This design was run with a modified .lib file in place of the original IHP SG13G2 PDK's. Gate delays, capacitances and power were changed (see the excerpt below), so these are not the results of the original IHP SG13G2. The PDK's .lef, .gds and wire RC files are unchanged.

[src/rtl/overlay_pkg.sv]
// overlay_pkg: shared definitions for the overlay mode controller.
//   state_e    - controller FSM state encoding (SHOWN / HIDDEN / PEND)
//   MODE_W     - width of the overlay mode index
//   step_mode  - wrapping increment/decrement of a mode index
package overlay_pkg;

    localparam int MODE_W = 3;

    typedef enum logic [1:0] {
        ST_SHOWN  = 2'd0,
        ST_HIDDEN = 2'd1,
        ST_PEND   = 2'd2
    } state_e;

    // Move one step up or down through modes 0..max_m, wrapping at both ends.
    function automatic logic [MODE_W-1:0] step_mode(
        input logic [MODE_W-1:0] m,
        input logic              up,
        input logic [MODE_W-1:0] max_m
    );
        if (up) begin
            return (m == max_m) ? '0 : m + 1'b1;
        end
        return (m == '0) ? max_m : m - 1'b1;
    endfunction

endpackage

[src/rtl/overlay_ctrl_btn_debounce.sv]
// btn_debounce: synchronizer, debounce filter and press detector for one
// raw pushbutton.
//   clk_i   - clock
//   rst_i   - synchronous active-high reset
//   btn_i   - raw asynchronous button, high = pressed
//   press_o - one-cycle pulse when the debounced level goes 0 -> 1
module btn_debounce #(
    parameter int DEB_CNT = 1000000
) (
    input  logic clk_i,
    input  logic rst_i,
    input  logic btn_i,
    output logic press_o
);

    localparam int CNT_W = (DEB_CNT > 1) ? $clog2(DEB_CNT + 1) : 1;
    localparam logic [CNT_W-1:0] DEB_LAST = CNT_W'(DEB_CNT - 1);

    logic             sync1_q, sync1_d;
    logic             sync2_q, sync2_d;
    logic             deb_q, deb_d;
    logic             press_q, press_d;
    logic [CNT_W-1:0] cnt_q, cnt_d;

    always_comb begin
        sync1_d = btn_i;
        sync2_d = sync1_q;
        deb_d   = deb_q;
        cnt_d   = cnt_q;
        press_d = 1'b0;
        // The counter measures how long the synchronized level has disagreed
        // with the accepted level; agreeing again means the level changed
        // back, which restarts the measurement.
        if (sync2_q == deb_q) begin
            cnt_d = '0;
        end else if (cnt_q == DEB_LAST) begin
            deb_d   = sync2_q;
            cnt_d   = '0;
            press_d = sync2_q;
        end else begin
            cnt_d = cnt_q + 1'b1;
        end
    end

    always_ff @(posedge clk_i) begin
        if (rst_i) begin
            sync1_q <= 1'b0;
            sync2_q <= 1'b0;
            deb_q   <= 1'b0;
            cnt_q   <= '0;
            press_q <= 1'b0;
        end else begin
            sync1_q <= sync1_d;
            sync2_q <= sync2_d;
            deb_q   <= deb_d;
            cnt_q   <= cnt_d;
            press_q <= press_d;
        end
    end

    assign press_o = press_q;

endmodule

[src/rtl/overlay_ctrl.sv]
// overlay_ctrl: selects an overlay mode with up/down buttons, commits the
// selection on the next vsync rising edge and shows the overlay for
// SHOW_CNT cycles after each commit.
//   clk_i    - clock
//   rst_i    - synchronous active-high reset
//   btn_up_i - raw up button, high = pressed
//   btn_dn_i - raw down button, high = pressed
//   vs_i     - vertical sync, synchronous to clk_i
//   mode_o   - committed mode index
//   en_o     - overlay enable
//   commit_o - one-cycle pulse on the cycle mode_o updates
module overlay_ctrl
    import overlay_pkg::*;
#(
    parameter int DEB_CNT  = 1000000,
    parameter int SHOW_CNT = 200000000,
    parameter int NMODES   = 8
) (
    input  logic              clk_i,
    input  logic              rst_i,
    input  logic              btn_up_i,
    input  logic              btn_dn_i,
    input  logic              vs_i,
    output logic [MODE_W-1:0] mode_o,
    output logic              en_o,
    output logic              commit_o
);

    localparam int SCNT_W = $clog2(SHOW_CNT + 1);
    localparam logic [SCNT_W-1:0] SHOW_LAST = SCNT_W'(SHOW_CNT - 1);
    localparam logic [SCNT_W-1:0] SHOW_SAT  = SCNT_W'(SHOW_CNT);
    localparam logic [MODE_W-1:0] MODE_MAX  = MODE_W'(NMODES - 1);

    logic up_ev, dn_ev, ev, vs_rise;

    state_e            state_q, state_d;
    logic [MODE_W-1:0] pending_q, pending_d;
    logic [MODE_W-1:0] mode_q, mode_d;
    logic              commit_q, commit_d;
    logic              en_q, en_d;
    logic              vs_q;
    logic [SCNT_W-1:0] show_cnt_q, show_cnt_d;

    btn_debounce #(.DEB_CNT(DEB_CNT)) u_deb_up (
        .clk_i   (clk_i),
        .rst_i   (rst_i),
        .btn_i   (btn_up_i),
        .press_o (up_ev)
    );

    btn_debounce #(.DEB_CNT(DEB_CNT)) u_deb_dn (
        .clk_i   (clk_i),
        .rst_i   (rst_i),
        .btn_i   (btn_dn_i),
        .press_o (dn_ev)
    );

    // Simultaneous up and down presses cancel each other.
    assign ev      = up_ev ^ dn_ev;
    assign vs_rise = vs_i & ~vs_q;

    always_ff @(posedge clk_i) begin
        if (rst_i) begin
            state_q <= ST_SHOWN;
        end else begin
            state_q <= state_d;
        end
    end

    always_comb begin
        state_d = state_q;
        unique case (state_q)
            ST_SHOWN: begin
                if (ev) begin
                    state_d = ST_PEND;
                end else if (show_cnt_q == SHOW_LAST) begin
                    state_d = ST_HIDDEN;
                end
            end
            ST_HIDDEN: begin
                if (ev) begin
                    state_d = ST_PEND;
                end
            end
            ST_PEND: begin
                if (vs_rise) begin
                    state_d = ST_SHOWN;
                end
            end
            default: state_d = ST_SHOWN;
        endcase
    end

    always_comb begin
        pending_d = pending_q;
        if (ev) begin
            pending_d = step_mode(pending_q, up_ev, MODE_MAX);
        end
        // A commit takes the pending value including any event of this cycle.
        commit_d   = (state_q == ST_PEND) && vs_rise;
        mode_d     = commit_d ? pending_d : mode_q;
        show_cnt_d = show_cnt_q;
        if (commit_d) begin
            show_cnt_d = '0;
        end else if ((state_q == ST_SHOWN) && (show_cnt_q != SHOW_SAT)) begin
            show_cnt_d = show_cnt_q + 1'b1;
        end
        // Registered from the next state so en_o follows state_q exactly.
        en_d = (state_d != ST_HIDDEN);
    end

    always_ff @(posedge clk_i) begin
        if (rst_i) begin
            pending_q  <= '0;
            mode_q     <= '0;
            commit_q   <= 1'b0;
            en_q       <= 1'b1;
            vs_q       <= 1'b0;
            show_cnt_q <= '0;
        end else begin
            pending_q  <= pending_d;
            mode_q     <= mode_d;
            commit_q   <= commit_d;
            en_q       <= en_d;
            vs_q       <= vs_i;
            show_cnt_q <= show_cnt_d;
        end
    end

    assign mode_o   = mode_q;
    assign en_o     = en_q;
    assign commit_o = commit_q;

endmodule

[config.mk]
export PLATFORM = ihp-sg13g2
export DESIGN_NAME = overlay_ctrl
export DESIGN_NICKNAME = d
export VERILOG_FILES = /design/src/rtl/overlay_pkg.sv /design/src/rtl/overlay_ctrl_btn_debounce.sv /design/src/rtl/overlay_ctrl.sv
export SDC_FILE = /design/constraint.sdc
export NUM_CORES = 1
export LEC_CHECK = 0
export BUFFER_PORTS_ARGS = -buffer_cell sg13g2_buf_2
export CAP_MARGIN = 20
export CORE_ASPECT_RATIO = 0.7
export CORE_MARGIN = 17
export CORE_UTILIZATION = 50
export CTS_CLUSTER_DIAMETER = 80
export CTS_CLUSTER_SIZE = 4
export DETAILED_ROUTE_END_ITERATION = 6
export LIB_FILES = /design/modified/sg13g2_stdcell_typ_1p20V_25C.lib
export PLACE_DENSITY = 0.82
export SLEW_MARGIN = 5
export SYNTH_ARGS = -nofsm -noshare
export SYNTH_HDL_FRONTEND = slang
export SYNTH_SLANG_ARGS = --single-unit
export TNS_END_PERCENT = 10
[constraint.sdc]
create_clock -name clk_i -period 0.8 [get_ports clk_i]
set_input_delay 0.08 -clock clk_i [delete_from_list [all_inputs] [get_ports clk_i]]
set_output_delay 0.08 -clock clk_i [all_outputs]
set_load 0.02 [all_outputs]
[ihp-sg13g2_excerpts/config.mk]
# Some lines of ihp-sg13g2/config.mk
# A value set with ?= is a default, which the design's own settings replace.
export DONT_USE_CELLS += \
sg13g2_lgcp_1 \
sg13g2_sighold \
sg13g2_slgcp_1 \
sg13g2_dfrbp_2
export CORE_MARGIN ?= 17.5
export PLACE_DENSITY ?= 0.65
export MIN_ROUTING_LAYER    ?= Metal2
export MAX_ROUTING_LAYER    ?= Metal5
[ihp-sg13g2_excerpts/tech.lef]
# Some lines of ihp-sg13g2/lef/sg13g2_tech.lef
LAYER Metal1
  TYPE ROUTING ;
  DIRECTION HORIZONTAL ;
  PITCH 0.42 ;
  WIDTH 0.16 ;
END Metal1
LAYER Metal2
  TYPE ROUTING ;
  DIRECTION VERTICAL ;
  PITCH 0.48 ;
  WIDTH 0.20 ;
END Metal2
LAYER Metal3
  TYPE ROUTING ;
  DIRECTION HORIZONTAL ;
  PITCH 0.42 ;
  WIDTH 0.20 ;
END Metal3
LAYER Metal4
  TYPE ROUTING ;
  DIRECTION VERTICAL ;
  PITCH 0.48 ;
  WIDTH 0.20 ;
END Metal4
LAYER Metal5
  TYPE ROUTING ;
  DIRECTION HORIZONTAL ;
  PITCH 0.42 ;
  WIDTH 0.20 ;
END Metal5
# Some lines of ihp-sg13g2/lef/sg13g2_stdcell.lef
SITE CoreSite
  CLASS CORE ;
  SIZE 0.48 BY 3.78 ;
END CoreSite
[ihp-sg13g2_excerpts/setRC.tcl]
# Some lines of ihp-sg13g2/setRC.tcl
# kohm/um and pF/um, for estimates until the routed wires are extracted.
set_layer_rc -layer Metal2 -resistance 2.53519E-03 -capacitance 1.69121E-04
set_layer_rc -layer Metal3 -resistance 1.54329E-03 -capacitance 1.82832E-04
set_layer_rc -layer Metal4 -resistance 6.31424E-04 -capacitance 1.66454E-04
set_layer_rc -layer Metal5 -resistance 6.84051E-04 -capacitance 8.57431E-05
set_wire_rc -signal -resistance 2.07259E-03 -capacitance 1.73072E-04
set_wire_rc -clock -resistance 2.48603E-03 -capacitance 1.44812E-04
[ihp-sg13g2_excerpts/modified/cells.lib]
/* modified .lib: these are not the original PDK's values */
/* An excerpt, not the whole library; the values are the modified ones that the flow read. Cells:
   for some kinds of gate, the type with the most instances after synthesis of run 1. Some cells of
   the worst setup path after synthesis of run 1 are included. Some of that path's arcs have their
   delay table, with only the index points near the path's slews and loads. Where several tables fit
   an arc's edges, the slowest sets its delay; tables that set no delay on this path are left out.
   The other tables are samples, cut to their first index points. Everything else is left out. */
/* /design/modified/sg13g2_stdcell_typ_1p20V_25C.lib (modified) */
library (sg13g2_stdcell_typ_1p20V_25C) {
  delay_model : table_lookup;
  capacitive_load_unit (1,pf);
  leakage_power_unit : "1pW";
  time_unit : "1ns";
  voltage_unit : "1V";
  nom_voltage : 1.2;
  power_lut_template (POWER_7x7ds1) {
    variable_1 : input_transition_time;
    variable_2 : total_output_net_capacitance;
  }
  lu_table_template (TIMING_DELAY_7x7ds1) {
    variable_1 : input_net_transition;
    variable_2 : total_output_net_capacitance;
  }
  power_lut_template (passive_POWER_7x1ds1) {
    variable_1 : input_transition_time;
  }
  cell (sg13g2_a21oi_1) {
    area : 9.072;
    cell_leakage_power : 61.8176;
    pin (Y) {
      direction : "output";
      function : "!((A1*A2)+B1)";
      timing () {
        related_pin : "A1";
        timing_sense : negative_unate;
        timing_type : combinational;
        cell_rise (TIMING_DELAY_7x7ds1) {
          index_1 ("0.0186, 0.0966");
          index_2 ("0.001, 0.0234");
          values ( \
            "0.0234551, 0.0893515", \
            "0.0363239, 0.105581" \
          );
        }
      }
    }
    pin (A1) {
      direction : "input";
      capacitance : 0.00283308;
    }
    pin (A2) {
      direction : "input";
      capacitance : 0.00286652;
    }
    pin (B1) {
      direction : "input";
      capacitance : 0.00270559;
    }
  }
  cell (sg13g2_and2_1) {
    area : 9.072;
    cell_leakage_power : 57.7962;
    pin (X) {
      direction : "output";
      function : "(A*B)";
      timing () {
        related_pin : "A";
        timing_sense : positive_unate;
        timing_type : combinational;
        cell_rise (TIMING_DELAY_7x7ds1) {
          index_1 ("0.0186, 0.0966");
          index_2 ("0.001, 0.0234");
          values ( \
            "0.0503861, 0.102662", \
            "0.0748503, 0.127866" \
          );
        }
      }
    }
    pin (A) {
      direction : "input";
      capacitance : 0.0019832;
    }
    pin (B) {
      direction : "input";
      capacitance : 0.00197817;
    }
  }
  cell (sg13g2_buf_1) {
    area : 7.2576;
    cell_leakage_power : 78.3251;
    pin (X) {
      direction : "output";
      function : "A";
    }
    pin (A) {
      direction : "input";
      capacitance : 0.00215022;
    }
  }
  cell (sg13g2_buf_2) {
    area : 9.072;
    pin (X) {
      direction : "output";
      function : "A";
      timing () {
        related_pin : "A";
        timing_sense : positive_unate;
        timing_type : combinational;
        cell_fall (TIMING_DELAY_7x7ds1) {
          index_1 ("0.0186, 0.0966, 0.174");
          index_2 ("0.001, 0.0468");
          values ( \
            "0.0476172, 0.095603", \
            "0.0759164, 0.124916", \
            "0.094522, 0.145007" \
          );
        }
      }
    }
    pin (A) {
      direction : "input";
      capacitance : 0.0024883;
    }
  }
  cell (sg13g2_dfrbpq_1) {
    area : 48.9888;
    cell_leakage_power : 301.204;
    pin (Q) {
      direction : "output";
      function : "IQ";
      timing () {
        related_pin : "CLK";
        timing_sense : non_unate;
        timing_type : rising_edge;
        cell_rise (TIMING_DELAY_7x7ds1) {
          index_1 ("0.0186, 0.0966");
          index_2 ("0.001, 0.0234, 0.039");
          values ( \
            "0.0859716, 0.121856, 0.14568", \
            "0.106636, 0.142836, 0.166724" \
          );
        }
      }
    }
    pin (CLK) {
      direction : "input";
      capacitance : 0.00304665;
      internal_power () {
        rise_power (passive_POWER_7x1ds1) {
          index_1 ("0.0186, 0.0966");
          values ( \
            "0.00784323, 0.00756895" \
          );
        }
      }
    }
    pin (D) {
      direction : "input";
      capacitance : 0.00156158;
    }
    pin (RESET_B) {
      direction : "input";
      capacitance : 0.00559533;
    }
    ff (IQ,IQN) {
      clear : "RESET_B'";
      clocked_on : "CLK";
      next_state : "D";
    }
  }
  cell (sg13g2_inv_1) {
    area : 5.4432;
    cell_leakage_power : 37.1719;
    pin (Y) {
      direction : "output";
      function : "!(A)";
      timing () {
        related_pin : "A";
        timing_sense : negative_unate;
        timing_type : combinational;
        cell_rise (TIMING_DELAY_7x7ds1) {
          index_1 ("0.0186, 0.0966, 0.174");
          index_2 ("0.001, 0.0234");
          values ( \
            "0.0108993, 0.0449954", \
            "0.0211117, 0.0675109", \
            "0.0262134, 0.0853459" \
          );
        }
      }
    }
    pin (A) {
      direction : "input";
      capacitance : 0.00249468;
    }
  }
  cell (sg13g2_mux2_1) {
    area : 18.144;
    cell_leakage_power : 125.633;
    pin (X) {
      direction : "output";
      function : "(!S*A0)+(S*A1)";
      timing () {
        related_pin : "A0";
        timing_sense : positive_unate;
        timing_type : combinational;
        cell_rise (TIMING_DELAY_7x7ds1) {
          index_1 ("0.0186, 0.0966, 0.174");
          index_2 ("0.001, 0.0234, 0.039");
          values ( \
            "0.043547, 0.0824729, 0.10694", \
            "0.0631221, 0.102231, 0.126752", \
            "0.0764428, 0.116044, 0.140644" \
          );
        }
      }
    }
    pin (A0) {
      direction : "input";
      capacitance : 0.00244688;
    }
    pin (A1) {
      direction : "input";
      capacitance : 0.00253846;
    }
    pin (S) {
      direction : "input";
      capacitance : 0.00444427;
    }
  }
  cell (sg13g2_nand2_1) {
    area : 7.2576;
    cell_leakage_power : 50.3723;
    pin (Y) {
      direction : "output";
      function : "!(A*B)";
    }
    pin (A) {
      direction : "input";
      capacitance : 0.00242418;
    }
    pin (B) {
      direction : "input";
      capacitance : 0.00250162;
    }
  }
  cell (sg13g2_nand4_1) {
    area : 10.8864;
    pin (Y) {
      direction : "output";
      function : "!(A*B*C*D)";
      timing () {
        related_pin : "C";
        timing_sense : negative_unate;
        timing_type : combinational;
        cell_fall (TIMING_DELAY_7x7ds1) {
          index_1 ("0.0186, 0.0966");
          index_2 ("0.001, 0.0234");
          values ( \
            "0.04593, 0.149126", \
            "0.0608072, 0.166519" \
          );
        }
      }
    }
    pin (A) {
      direction : "input";
      capacitance : 0.00241167;
    }
    pin (B) {
      direction : "input";
      capacitance : 0.00252869;
    }
    pin (C) {
      direction : "input";
      capacitance : 0.00254442;
    }
    pin (D) {
      direction : "input";
      capacitance : 0.00251945;
    }
  }
  cell (sg13g2_nor2_1) {
    area : 7.2576;
    cell_leakage_power : 37.3156;
    pin (Y) {
      direction : "output";
      function : "!(A+B)";
      timing () {
        related_pin : "B";
        timing_sense : negative_unate;
        timing_type : combinational;
        cell_fall (TIMING_DELAY_7x7ds1) {
          index_1 ("0.0186, 0.0966");
          index_2 ("0.001, 0.0234");
          values ( \
            "0.0199642, 0.0671039", \
            "0.0393088, 0.109001" \
          );
        }
      }
      internal_power () {
        related_pin : "B";
        rise_power (POWER_7x7ds1) {
          index_1 ("0.0186, 0.0966");
          index_2 ("0.001, 0.0234");
          values ( \
            "0.00173909, 0.00206437", \
            "0.00167415, 0.00186717" \
          );
        }
      }
    }
    pin (A) {
      direction : "input";
      capacitance : 0.00234132;
    }
    pin (B) {
      direction : "input";
      capacitance : 0.00224768;
    }
  }
  cell (sg13g2_o21ai_1) {
    area : 9.072;
    cell_leakage_power : 53.1888;
    pin (Y) {
      direction : "output";
      function : "!((A1+A2)*B1)";
      timing () {
        related_pin : "A1";
        timing_sense : negative_unate;
        timing_type : combinational;
        cell_rise (TIMING_DELAY_7x7ds1) {
          index_1 ("0.0186, 0.0966");
          index_2 ("0.001, 0.0234");
          values ( \
            "0.0421101, 0.140885", \
            "0.0600694, 0.1613" \
          );
        }
      }
    }
    pin (A1) {
      direction : "input";
      capacitance : 0.00397843;
    }
    pin (A2) {
      direction : "input";
      capacitance : 0.00394191;
    }
    pin (B1) {
      direction : "input";
      capacitance : 0.00378736;
    }
  }
  cell (sg13g2_or2_1) {
    area : 9.072;
    cell_leakage_power : 47.1069;
    pin (X) {
      direction : "output";
      function : "(A+B)";
    }
    pin (A) {
      direction : "input";
      capacitance : 0.00286375;
    }
    pin (B) {
      direction : "input";
      capacitance : 0.00266466;
    }
  }
  cell (sg13g2_or4_1) {
    area : 14.5152;
    pin (X) {
      direction : "output";
      function : "(A+B+C+D)";
      timing () {
        related_pin : "B";
        timing_sense : positive_unate;
        timing_type : combinational;
        cell_fall (TIMING_DELAY_7x7ds1) {
          index_1 ("0.0186, 0.0966, 0.174");
          index_2 ("0.001, 0.0234, 0.039");
          values ( \
            "0.163192, 0.241432, 0.278546", \
            "0.187066, 0.265447, 0.302723", \
            "0.204891, 0.283821, 0.321309" \
          );
        }
      }
    }
    pin (A) {
      direction : "input";
      capacitance : 0.00300191;
    }
    pin (B) {
      direction : "input";
      capacitance : 0.00289669;
    }
    pin (C) {
      direction : "input";
      capacitance : 0.00285869;
    }
    pin (D) {
      direction : "input";
      capacitance : 0.00276346;
    }
  }
  cell (sg13g2_tiehi) {
    area : 7.2576;
    cell_leakage_power : 35.4203;
    pin (L_HI) {
      direction : "output";
      function : "1";
    }
  }
  cell (sg13g2_xnor2_1) {
    area : 14.5152;
    cell_leakage_power : 118.808;
    pin (Y) {
      direction : "output";
      function : "!(A^B)";
      timing () {
        related_pin : "B";
        timing_sense : positive_unate;
        timing_type : combinational;
        when : "A";
        cell_rise (TIMING_DELAY_7x7ds1) {
          index_1 ("0.0966, 0.174, 0.3294");
          index_2 ("0.001, 0.0234");
          values ( \
            "0.0642118, 0.107944", \
            "0.0778746, 0.122179", \
            "0.0971731, 0.143075" \
          );
        }
      }
      internal_power () {
        related_pin : "B";
        rise_power (POWER_7x7ds1) {
          index_1 ("0.0186, 0.0966");
          index_2 ("0.001, 0.0234, 0.039");
          values ( \
            "0.00723874, 0.00720866, 0.00704443", \
            "0.0069319, 0.00707536, 0.0070405" \
          );
        }
      }
    }
    pin (A) {
      direction : "input";
      capacitance : 0.00562179;
    }
    pin (B) {
      direction : "input";
      capacitance : 0.00508831;
    }
  }
}
The following results are with the modified .lib, not the original.
; The excerpt's cells in the synthesized netlist of run 1
[synth_cells_by_type]
columns = cell, count, area_um2
row1 = dfrbpq_1, 87, 4262.0
row2 = nor2_1, 85, 616.9
row3 = xnor2_1, 32, 464.5
row4 = nand2_1, 28, 203.2
row5 = nand4_1, 26, 283.0
row6 = and2_1, 14, 127.0
row7 = inv_1, 13, 70.8
row8 = a21oi_1, 11, 99.8
row9 = buf_1, 11, 79.8
row10 = mux2_1, 8, 145.2
row11 = or2_1, 7, 63.5
row12 = buf_2, 5, 45.4
row13 = o21ai_1, 4, 36.3
row14 = or4_1, 1, 14.5
row15 = tiehi, 1, 7.3
row16 = other types (15), 121, 1411.6
row17 = total, 454, 7930.7

; Worst setup path after synthesis of run 1, arc by arc
; Ideal clock, no wire load.
[synth_launch]
path_type = register to register
launch_clock_arrival_ns = 0.0000
[synth_arcs]
columns = cell, arc, edge_in_out, input_transition_ns, fanout, load_pF, arc_delay_ns
row1 = dfrbpq_1, CLK to Q, rise to rise, 0.0000, 5, 0.0153, 0.1039
row2 = nand4_1, C to Y, rise to fall, 0.0396, 3, 0.0076, 0.0804
row3 = or4_1, B to X, fall to fall, 0.0704, 1, 0.0024, 0.1841
row4 = buf_2, A to X, fall to fall, 0.0363, 7, 0.0158, 0.0696
row5 = nor4_1, A to Y, fall to rise, 0.0294, 1, 0.0051, 0.1532
row6 = xnor2_1, B to Y, rise to rise, 0.1351, 1, 0.0023, 0.0736
row7 = nor2_1, B to Y, rise to fall, 0.0443, 1, 0.0016, 0.0277
[synth_path_end]
arrival_ns = 0.6925
required_time_ns = 0.7339
setup_slack_ns = 0.0414

The following results are with the modified .lib, not the original.
==> results summary, run 1 <==
The arrival time of data at the critical path endpoint is 940 ps. The detailed-route wire length per cell is 19.9 µm. Counting the buffers created by CTS gives 17. The worst ir drop on vdd is 0.0155 V.

The final setup skew came out at 5.84 ps. The total global-route track usage came out at 6.56%. In this run the remaining antenna-violating nets after routing total 0. The total negative slack came out at 0 ps. The post-route minimum period came out at 795 ps. The number of unique standard cell types used by synthesis came out at 30.

The root buffer cell chosen for the clock tree is sg13g2_buf_8. The CTS H-tree depth is 4. Using the TritonRoute via totals, the vias-per-cell ratio works out to 5.49.

The DRC violations left is 0. The sequential share of the synthesized area came out at 53.7%. The post-layout utilization of the core came out at 64.6%. The analysis attributes to cell leakage a power of 245 nW.

Of all nets on the critical path, the largest fanout is 7. The worst setup path is of the reg2reg kind. The worst setup path is launched from a flip-flop. The synthesized area per cell is 17.5 µm².

The number of cell rows is 27. Synthesis handed over a netlist of 454 instances. The number of hold violations in the final report is 0. Setup repair after global routing could not meet its margin everywhere. The number of antenna violations at the first check in global routing came out at 0.

The highest clock rate is 1.26 GHz. The power per unit of standard cell area is 767 nW/µm². The layout cell share with drive strength beyond 1 is 11.3%. The sequential cells in the finished layout cover a total of 4270 µm². The die height is 139 µm. The antenna diode count is 0. The number of max-fanout violations in the final report was 1. The first routing iteration left 213 violations. The largest net degree at the start of global routing came out at 17.

The total setup violations reported at the end of the flow came out at 0. The final reports fail on fanout limit. The number of search-and-repair iterations in the first detailed-routing pass is 4.

The die covers 25,700 µm². The number of pins exceeding their max-slew limit in the final report came to 0. For the pin with the worst max-slew slack, the measured transition is 255 ps. The path class of the tightest hold or removal check is in2reg.

After global routing the overflow that remains totals 0. The number of filler instances in the final layout came out at 703. STA classifies the critical path endpoint as a flip-flop.

The max-capacitance violation count came out at 0. The post-detailed-placement half-perimeter wirelength is 8.64 mm. In the final layout, the multi-input gates occupy 3530 µm².

The TritonCTS sink count came out at 87. The synthesized flop and latch total came out at 87. The top cell types in the final layout, fill and taps aside, are sg13g2_tiehi, sg13g2_dfrbpq_1, sg13g2_nor2_1. The synthesis-to-layout area growth is 25.0%.

The number of buffer cells added on primary ports came out at 9. The overall routed net length came out at 12.0 mm. The detailed router placed 3,310 vias in this run. The initial standard-cell utilization of the core is 51.7%.

The run finished, with violations left. TritonCTS built the clock tree. The placeable core region came out at 15,300 µm². The worst-case clock buffer depth is 2. The headroom to the max-slew limit came out at 89.8%.

Leaving out fill and tap cells, the most frequent cell in the layout is sg13g2_tiehi. The summed instance area of the synthesized netlist is 7930 µm². At the later pin of the worst-skew pair, clock insertion delay measures 220 ps. In this run the horizontal extent of the chip is 185 µm. The routability-driven placement congestion ratio is 0.443. The total I/O pin count is 10.

The final-stage net count came out at 601. STA puts the critical path data required time at 950 ps. After clock tree synthesis, the clock-pin slew on the worst setup and hold paths is 20 ps.

The part of the cycle the worst path needs came out at 99.3%. The flip-flop cell with the highest count after synthesis is sg13g2_dfrbpq_1. The number of global-route vias before repair came out at 3,372. The number of tap instances came out at 0. The first-pass GRT wire length is 19.8 mm.

For this run, the number of Yosys warnings is 1.
-- sequential cells by signal (all words and copies together), names as in the netlist, 2 cells and up --
name,cells
u_deb_up.cnt_q,20
state_q,2
mode_o,3
u_deb_dn.cnt_q,20
show_cnt_q,28
pending_q,3
-- cells in the mapped netlist, types with 6 or more instances --
master	count	area (µm²)
sg13g2_nor2b_1	19	172
sg13g2_inv_1	13	70.8
sg13g2_mux2_1	8	145
sg13g2_a21oi_1	11	99.8
sg13g2_dfrbpq_1	87	4260
sg13g2_and2_1	14	127
sg13g2_buf_1	11	79.8
sg13g2_nand4_1	26	283
sg13g2_nor2_1	85	617
sg13g2_nand3_1	21	191
sg13g2_xor2_1	28	406
sg13g2_nand2b_1	8	72.6
sg13g2_nor4_1	13	142
sg13g2_nor3_1	6	54.4
sg13g2_nand2_1	28	203
sg13g2_xnor2_1	32	464
sg13g2_or2_1	7	63.5
-- where the power goes --
group	switching, mW	internal, mW	total (mW)
clock network	1.40	1.82	3.23
logic	0.113	0.0427	0.156
registers	0.0125	4.21	4.22
total	1.53	6.07	7.60
-- critical path, stage by stage (launching register included) --
cell,delay (ps)
sg13g2_dfrbpq_2,100
sg13g2_nand4_1,80
sg13g2_or4_1,210
sg13g2_buf_8,70
sg13g2_nor4_2,150
sg13g2_xnor2_1,80
sg13g2_nor2_1,30
-- path summary, 6_finish.rpt --
kind | startpoint | end | slack (ps) | depth (start not counted)
worst max register to register | show_cnt_q[14] | show_cnt_q[24] | 5 | 6
worst min register to register | u_deb_up.sync1_q | u_deb_up.sync2_q | 160 | 1
worst max-delay path | show_cnt_q[14] | show_cnt_q[24] | 5 | 6
worst min-delay path | vs_i | state_q[1] | 150 | 5
-- timing repair --
item	CTS	global route
cloned	0	0
endpoints found under the hold margin	4	0
resized for setup	2	25
hold buffers	5	0
pin swaps	1	14
setup buffers	0	5
setup endpoints to repair	8	51
-- through the flow --
stage | cells | power, mW | setup WS, ps | cell area [µm²] | hold WS [ps]
after floorplan | 540 | 4.34 | 41.4 | 8550 | 144
after global placement | 567 | 4.37 | 12.7 | 8730 | 147
after detailed placement | 567 | 4.37 | -61.0 | 8730 | 159
after CTS | 598 | 7.63 | -2.49 | 9720 | 139
after global routing | 603 | 7.87 | -55.1 | 9910 | 174
final | 603 | 7.60 | 5.50 | 9910 | 152
-- metal layers --
layer / track usage, % / wire [µm]
Metal3: 10.3 / 5170
Metal2: 16.6 / 6430
Metal4: 0 / 398
Metal5: 0 / 0
-- area by class of cell --
cell class / count / share of cell area, %
Clock buffer: 26 / 8.88
Inverter: 13 / 0.714
Sequential cell: 87 / 43.0
Tie cell: 87 / 6.37
Timing Repair Buffer: 57 / 5.42
Multi-Input combinational cell: 333 / 35.6
-- kinds of logic after synthesis --
kind of cell | Yosys count | synth area share (%)
AND/OR/NAND/NOR | 249 | 28.2
flip-flops | 87 | 53.7
XOR/XNOR | 60 | 11.0
buffers and inverters | 33 | 3.32
AO/OA/AOI/OAI | 16 | 1.85
multiplexers | 8 | 1.83
other | 1 | 0.0915
Note: power is estimated with default switching activity, not from simulation.
==> inputs of run 2 (changes only) <==
--- a/config.mk
+++ b/config.mk
@@ -9,12 +9,12 @@
 export CAP_MARGIN = 20
 export CORE_ASPECT_RATIO = 0.7
 export CORE_MARGIN = 17
-export CORE_UTILIZATION = 50
+export CORE_UTILIZATION = 55
 export CTS_CLUSTER_DIAMETER = 80
 export CTS_CLUSTER_SIZE = 4
 export DETAILED_ROUTE_END_ITERATION = 6
 export LIB_FILES = /design/modified/sg13g2_stdcell_typ_1p20V_25C.lib
-export PLACE_DENSITY = 0.82
+export PLACE_DENSITY = 0.88
 export SLEW_MARGIN = 5
 export SYNTH_ARGS = -nofsm -noshare
 export SYNTH_HDL_FRONTEND = slang
The following results are with the modified .lib, not the original.
==> run 2 against run 1 <==
Against the previous run:
- the flow finishes with violations (fanout limit, setup timing)
- via count grew 3.4%
- combinational power increased by 5%
- critical path type unchanged
- cell count up 1.0%
- register-to-register slack worse by 30 ps
- largest cell class unchanged
- clock power barely moved
- hold slack lost 110 ps
- sequential share of layout area fell by 0.089 points
- highest routed layer is now Metal5
- critical endpoint is now show_cnt_q[25]
- count of clock-buffer cells in the layout did not move
- largest power group unchanged
- first-iteration DRC count down 2.3%
==> results summary, run 2 (synthesis gave the netlist of run 1 again) <==
Setup repair after global routing missed its margin: yes (unchanged). The number of search-and-repair iterations in the first detailed-routing pass is 5 (was 4). The reg-to-reg setup timing slack came out at -30 ps (was 5 ps). The power consumption came out at 7.61 mW (was 7.60 mW).

The number of max-fanout violations in the final report is 1 (unchanged). Violations in the final reports: fanout limit, setup timing (was fanout limit). The start point of the critical path was show_cnt_q[18] (was show_cnt_q[14]).

The initial standard-cell utilization of the core is 56.4% (was 51.7%). The number of cell rows came out at 26 (was 27). The routed via count divided by cell count was 5.62 (was 5.49). The total Metal4 wirelength after detailed routing is 487 µm (was 398 µm).

The reported leakage power came out at 201 nW (was 245 nW). Chain of cells forming the critical path: nand2_1 > or4_1 > nor4_1 > xnor2_1 > nor2_1 (was nand4_1 > or4_1 > buf_8 > nor4_2 > xnor2_1 > nor2_1). The register ranked first by flip-flop count is show_cnt_q (unchanged). The largest driver fanout on the critical path is 7 (unchanged).

The placeable core region came out at 14,100 µm² (was 15,300 µm²). The antenna diode count is 0 (unchanged). The synthesis-to-layout area growth is 25.3% (was 25.0%). The number of filler instances in the final layout is 569 (was 703). The post-detailed-placement half-perimeter wirelength is 8.47 mm (was 8.64 mm).

The worst-case clock buffer depth came out at 2 (unchanged). The clock-pin transition on the worst setup and hold timing paths came out at 20 ps (about the same). The arrival time of data at the critical path endpoint is 980 ps (was 940 ps). The overall routed net length came out at 12.4 mm (was 12.0 mm). The TritonCTS clock tree is built (unchanged). The transition time at the pin with the least slew margin came out at 238 ps (was 255 ps). The number of cells after detailed placement came out at 570 (was 567). The number of hold violations in the final report is 0 (unchanged). The data required time of the critical path is 950 ps (about the same). The maximum single-stage delay on the critical path came to 260 ps (was 210 ps).

The total negative slack came to -54.3 ps (was 0 ps). The start point of the worst min-delay path is rst_i (was vs_i). The number of antenna violations at the first check in global routing came out at 0 (unchanged). The power per unit of standard cell area is 766 nW/µm² (was 767 nW/µm²). The capturing element type of the critical path is a flip-flop (unchanged). The highest clock rate came out at 1.21 GHz (was 1.26 GHz).

The TritonCTS sink count came out at 87 (unchanged). The DRC violations left was 0 (unchanged). The kind of launch point of the worst setup path is a flip-flop (unchanged).

The total setup violations reported at the end of the flow is 7 (was 0). The clock latency reported for the late side of the worst-skew pair came out at 220 ps (about the same). The number of pins exceeding their max-slew limit in the final report is 0 (unchanged). The die height came out at 134 µm (was 139 µm).

The number of tap instances came to 0 (unchanged). Highest-count cells in the layout ignoring fill and taps: sg13g2_tiehi, sg13g2_dfrbpq_1, sg13g2_nor2_1 (unchanged). The worst hold path class is in2reg (unchanged). The part of the cycle the worst path needs was 104% (was 99.3%). The final-stage net count is 607 (was 601). Biggest registers after layout: show_cnt_q (28), u_deb_dn.cnt_q (20), u_deb_up.cnt_q (20) (unchanged). The layout cell share with drive strength beyond 1 is 11.8% (was 11.3%).

The Metal2 layer wirelength in the final routing came out at 6.84 mm (was 6.43 mm). The post-route minimum period was 829 ps (was 795 ps). The most common cell after layout, fill and taps aside is sg13g2_tiehi (unchanged). The number of flip-flops under the largest register name is 28 (unchanged). The total I/O pin count came out at 10 (unchanged). The width of the chip came out at 178 µm (was 185 µm). The worst ir drop on vdd is 0.0102 V (was 0.0155 V).

The family with the most delay on the worst path is simple AND/OR/NAND/NOR gates (unchanged). The CTS H-tree depth came to 4 (unchanged). The remaining global-route overflow is 0 (unchanged). The source of the worst register-to-register timing path is show_cnt_q[18] (was show_cnt_q[14]). The post-layout instance count excluding filler cells is 609 (was 603). Result of the run: finished with violations (unchanged).

The routed wire length on Metal3 came out at 5.05 mm (was 5.17 mm). The number of buffers inserted during clock tree synthesis is 17 (unchanged). The number of buffer cells added on primary ports came out at 9 (unchanged). The first-pass GRT wire length came to 19.9 mm (was 19.8 mm). The routability-driven placement congestion ratio was 0.457 (was 0.443).

The headroom to the max-slew limit came out at 90.5% (was 89.8%). The worst hold margin is 38.6 ps (was 152 ps). The final worst slack is -28.9 ps (was 5.50 ps).

The floorplan die area came out at 23,900 µm² (was 25,700 µm²). The worst-case setup slack after placement came to -35.5 ps (was -61.0 ps). The number of buffer and inverter stages on the critical path is 0 (was 1). The max-capacitance violation count is 0 (unchanged). The largest net degree at the start of global routing came out at 17 (unchanged). The cell with the biggest individual delay on the critical path was sg13g2_or4_1 (unchanged). The final setup skew was 7.06 ps (was 5.84 ps). The clock root buffer is sg13g2_buf_8 (unchanged). The number of global-route vias before repair is 3,359 (was 3,372). The kind of critical path is reg2reg (unchanged). The post-route antenna net violation count came to 0 (unchanged). The total via count in the routed design came to 3,423 (was 3,310). The detailed-route wire length per cell was 20.4 µm (was 19.9 µm).

The number of DRC markers in iteration 0 came out at 208 (was 213). The total global-route track usage is 7.20% (was 6.56%).
run 2: changes by cell type in the layout (fill, tap and decap cells not counted), sizes merged:
| cell | previous run | this run |
|---|---|---|
| buf | 78 | 86 |
| dlygate4sd3 | 5 | 3 |
run 2: path summary, 6_finish.rpt:
kind | end | depth (start not counted)
setup / recovery | show_cnt_q[25] | 5
hold / removal | pending_q[2] | 3
setup reg to reg | show_cnt_q[25] | 5
hold reg to reg | mode_o[2] | 2
run 2: layout make-up:
class / instances / area, µm² / share of cell area [%]
Timing Repair Buffer: 63 / 601 / 6.04
Tie cell: 87 / 631 / 6.35
Inverter: 13 / 70.8 / 0.712
Clock buffer: 26 / 880 / 8.85
Sequential cell: 87 / 4270 / 43.0
Multi-Input combinational cell: 333 / 3490 / 35.1
run 2: timing repair:
item / 4_1_cts / 5_1_grt
hold buffers: 3 / 0
hold endpoints to repair: 3 / 0
gates resized for setup: 7 / 21
setup endpoints to repair: 19 / 54
pin swaps: 4 / 27
setup buffers: 0 / 10
run 2: through the flow:
stage | area [µm²] | utilization [%]
2_1_floorplan | 8550 | -
3_3_place_gp | 8790 | 62.6
3_5_place_dp | 8790 | 62.6
4_1_cts | 9770 | 69.5
5_1_grt | 9940 | 70.7
6_report | 9940 | 70.7
run 2: worst reg2reg max path, stage delays in order, from the launching register on:
cell and delay (ps):
sg13g2_dfrbpq_1 120, sg13g2_nand2_1 50, sg13g2_or4_1 260, sg13g2_nor4_1 200
sg13g2_xnor2_1 90, sg13g2_nor2_1 40
run 2: layer usage:
metal	global-route usage (%)	share of wire, %
Metal5	0	0.19
Metal2	18.4	55
Metal3	11.1	41
Metal4	0.174	3.9
run 2: report_power, final:
group          internal [mW]  switching [mW]
clock                   1.82            1.41
sequential              4.21          0.0121
combinational         0.0452           0.119
total                   6.07            1.54
==> inputs of run 3 (changes only) <==
--- a/config.mk
+++ b/config.mk
@@ -5,6 +5,7 @@
 export SDC_FILE = /design/constraint.sdc
 export NUM_CORES = 1
 export LEC_CHECK = 0
+export ABC_AREA = 1
 export BUFFER_PORTS_ARGS = -buffer_cell sg13g2_buf_2
 export CAP_MARGIN = 20
 export CORE_ASPECT_RATIO = 0.7
@@ -18,5 +19,6 @@
 export SLEW_MARGIN = 5
 export SYNTH_ARGS = -nofsm -noshare
 export SYNTH_HDL_FRONTEND = slang
+export SYNTH_HIERARCHICAL = 1
 export SYNTH_SLANG_ARGS = --single-unit
 export TNS_END_PERCENT = 10
The following results are with the modified .lib, not the original.
==> run 3 against run 2 <==
Against the previous run:
- the run still ends with fanout limit, setup timing unresolved
- worst setup slack improved by 12 ps
- count of clock-buffer cells in the layout did not move
- via count up 9.0%
- die area shrank 1.3%
- maximum frequency is 1.5% higher
- sequential share of layout area is 1.0 points higher
- highest routed layer is now Metal4
==> results summary, run 3 <==
The post-route antenna net violation count is 0 (unchanged). The final setup skew is 4.33 ps (was 7.06 ps). The sequential share of the synthesized area came out at 54.7% (was 53.7%). The number of buffer cells added on primary ports came out at 9 (unchanged). The floorplan die area is 23,600 µm² (was 23,900 µm²).

The number of flip-flops under the largest register name came out at 28 (unchanged). The power per unit of standard cell area is 779 nW/µm² (was 766 nW/µm²). Biggest registers after layout: show_cnt_q (28), u_deb_dn/cnt_q (20), u_deb_up/cnt_q (20) (was show_cnt_q (28), u_deb_dn.cnt_q (20), u_deb_up.cnt_q (20)). The die height came out at 134 µm (about the same). Violations in the final reports: fanout limit, setup timing (unchanged). The total global-route track usage is 7.23% (was 7.20%). The first-pass GRT wire length came out at 20.0 mm (was 19.9 mm).

The summed instance area of the synthesized netlist came to 7790 µm² (was 7930 µm²). The number of search-and-repair iterations in the first detailed-routing pass is 4 (was 5). The total Metal4 wirelength after detailed routing came out at 678 µm (was 487 µm).

The number of pins exceeding their max-slew limit in the final report came out at 0 (unchanged). The antenna diode count came out at 0 (unchanged). The headroom to the max-slew limit was 93.8% (was 90.5%). The family with the most delay on the worst path is simple AND/OR/NAND/NOR gates (unchanged). The clock-pin transition on the worst setup and hold timing paths is 20 ps (about the same).

The power consumption is 7.56 mW (was 7.61 mW). The synthesized netlist cell count came out at 539 (was 454). The total I/O pin count was 10 (unchanged). The worst ir drop on vdd came out at 0.0227 V (was 0.0102 V). The synthesis-to-layout area growth is 24.4% (was 25.3%). The CTS H-tree depth is 4 (unchanged). The largest net degree at the start of global routing came out at 17 (unchanged). The initial standard-cell utilization of the core is 58.3% (was 56.4%). The yosys synthesis warning count came out at 5 (was 1). The total via count in the routed design is 3,730 (was 3,423). The synthesized area per cell is 14.5 µm² (was 17.5 µm²).

The total setup violations reported at the end of the flow came out at 4 (was 7). The DRC violations left is 0 (unchanged). The number of unique standard cell types used by synthesis is 26 (was 30). The number of hold violations in the final report was 0 (unchanged). The final worst slack is -17.0 ps (was -28.9 ps). The kind of launch point of the worst setup path is a flip-flop (unchanged).

Chain of cells forming the critical path: nand3_1 > inv_2 > nand4_1 > inv_2 > nand4_1 > inv_1 > nand4_1 > inv_2 > nand4_1 > inv_2 > nand2_2 > buf_1 > nand2_1 > a21oi_1 (was nand2_1 > or4_1 > nor4_1 > xnor2_1 > nor2_1). The number of DRC markers in iteration 0 came out at 296 (was 208). The highest clock rate is 1.22 GHz (was 1.21 GHz). The synthesized flop and latch total came to 87 (unchanged).

The remaining global-route overflow is 0 (unchanged). The overall routed net length came out at 12.6 mm (was 12.4 mm). The number of max-fanout violations in the final report came out at 1 (unchanged).

The clock root buffer is sg13g2_buf_8 (unchanged). Setup repair after global routing missed its margin: yes (unchanged). The post-route minimum period came to 817 ps (was 829 ps). The total negative slack was -54.4 ps (was -54.3 ps).

The routed wire length on Metal3 is 4.81 mm (was 5.05 mm). The max-capacitance violation count came to 0 (unchanged). The routability-driven placement congestion ratio came out at 0.452 (was 0.457).

The placeable core region came out at 13,400 µm² (was 14,100 µm²). The post-detailed-placement half-perimeter wirelength is 8.59 mm (was 8.47 mm). The worst-case clock buffer depth came out at 2 (unchanged).

The most common cell after layout, fill and taps aside is sg13g2_inv_1 (was sg13g2_tiehi). The number of buffers inserted during clock tree synthesis is 17 (unchanged). The clock latency reported for the late side of the worst-skew pair came out at 210 ps (was 220 ps). The most instantiated library cell after synthesis is sg13g2_inv_1 (was sg13g2_dfrbpq_1).

The part of the cycle the worst path needs is 102% (was 104%). The detailed-route wire length per cell was 18.2 µm (was 20.4 µm). The final-stage net count came to 690 (was 607). The largest driver fanout on the critical path is 4 (was 7). The routed via count divided by cell count is 5.39 (was 5.62). The number of cell rows came out at 25 (was 26).

Highest-count cells in the layout ignoring fill and taps: sg13g2_inv_1, sg13g2_nand2_1, sg13g2_tiehi (was sg13g2_tiehi, sg13g2_dfrbpq_1, sg13g2_nor2_1). The layout cell share with drive strength beyond 1 came out at 12.1% (was 11.8%). The kind of critical path is reg2reg (unchanged).

The capturing element type of the critical path is a flip-flop (unchanged). The flip-flop cell with the highest count after synthesis is sg13g2_dfrbpq_1 (unchanged). The top cell type by total area after synthesis was sg13g2_dfrbpq_1 (unchanged). The arrival time of data at the critical path endpoint is 960 ps (was 980 ps). The register ranked first by flip-flop count was show_cnt_q (unchanged). The share of the synthesized area in the top cell type was 54.7% (was 53.7%). The number of antenna violations at the first check in global routing is 0 (unchanged). The number of tap instances came to 0 (unchanged). Most used standard cells in the synthesized netlist: sg13g2_inv_1, sg13g2_nand2_1, sg13g2_dfrbpq_1 (was sg13g2_dfrbpq_1, sg13g2_nor2_1, sg13g2_xnor2_1). The number of global-route vias before repair came to 3,488 (was 3,359).

The reported leakage power came to 183 nW (was 201 nW). The TritonCTS sink count came out at 87 (unchanged). The width of the chip came out at 176 µm (was 178 µm).

The worst-case setup slack after placement came out at 8.26 ps (was -35.5 ps). The TritonCTS clock tree is built (unchanged). Main area contributors after synthesis: sg13g2_dfrbpq_1, sg13g2_nand2_1, sg13g2_inv_1 (was sg13g2_dfrbpq_1, sg13g2_nor2_1, sg13g2_xnor2_1). The worst hold path class is in2reg (unchanged). Result of the run: finished with violations (unchanged). The number of buffer and inverter stages on the critical path is 6 (was 0). The area after detailed placement is 8560 µm² (was 8790 µm²). The Metal2 layer wirelength in the final routing is 7.11 mm (was 6.84 mm). The data required time of the critical path came out at 950 ps (about the same).

The cell with the biggest individual delay on the critical path is sg13g2_dfrbpq_2 (was sg13g2_or4_1). The final instance area came out at 9700 µm² (was 9940 µm²). The transition time at the pin with the least slew margin is 156 ps (was 238 ps).

The maximum single-stage delay on the critical path is 100 ps (was 260 ps).
[run 3: where the power goes]
group / switching, mW / internal, mW / total (mW)
Sequential: 0.0100 / 4.21 / 4.22
Clock: 1.37 / 1.82 / 3.19
Combinational: 0.119 / 0.0305 / 0.149
Total: 1.50 / 6.06 / 7.56
[run 3: cells by family (layout without fill, tap and decap cells)]
family / after synthesis / in the layout / share of synthesized area [%]
other: 3 / 87 / 0.279
AND/OR/NAND/NOR: 249 / 249 / 27.0
AO/OA/AOI/OAI: 57 / 57 / 6.98
flip-flops: 87 / 87 / 54.7
buffers and inverters: 139 / 208 / 10.3
XOR/XNOR: 4 / 4 / 0.745
[run 3: layout make-up]
cell class / count / area (µm²)
multi-input combinational: 310 / 2740
sequential: 87 / 4270
clock buffer: 26 / 880
inverter: 135 / 773
tie: 87 / 631
fill: 547 / 3680
timing repair buffer: 47 / 408
[run 3: layer usage]
layer   share of wire [%]  global-route usage (%)
Metal4                5.4                       0
Metal3                 38                    10.3
Metal5                  0                       0
Metal2                 56                    19.8
[run 3: path summary, 6_finish.rpt]
path	start	to	cells after the start	slack (ps)
worst max register to register	u_deb_dn/cnt_q[0]	u_deb_dn/cnt_q[15]	14	-20
worst min register to register	u_deb_dn/sync1_q	u_deb_dn/sync2_q	2	140
worst max-delay path	u_deb_dn/cnt_q[0]	u_deb_dn/cnt_q[15]	14	-20
worst min-delay path	rst_i	u_deb_up/deb_q	4	40
[run 3: what timing repair did]
action                                  4_1_cts  5_1_grt
resized for setup                             0        9
endpoints found under the setup margin        8       34
pin swaps                                     3        6
hold buffers                                  3        0
endpoints found under the hold margin         3        0
setup buffers                                 1       23
[run 3: worst reg2reg max path, delay by kind of cell, from the launching register on]
kind / cells / stage delay, ps
simple gates: 7 / 420
buf+inv: 6 / 210
flops: 1 / 100
compound gates: 1 / 20
[run 3: per-stage QoR]
stage / std cells / hold slack [ps] / util, %
global route: 692 / 28.5 / 72.5
floorplan: 623 / 107 / -
detailed placement: 639 / 133 / 63.9
finish: 692 / 40.4 / 72.5
CTS: 669 / 26.6 / 70.9
global placement: 639 / 128 / 63.9
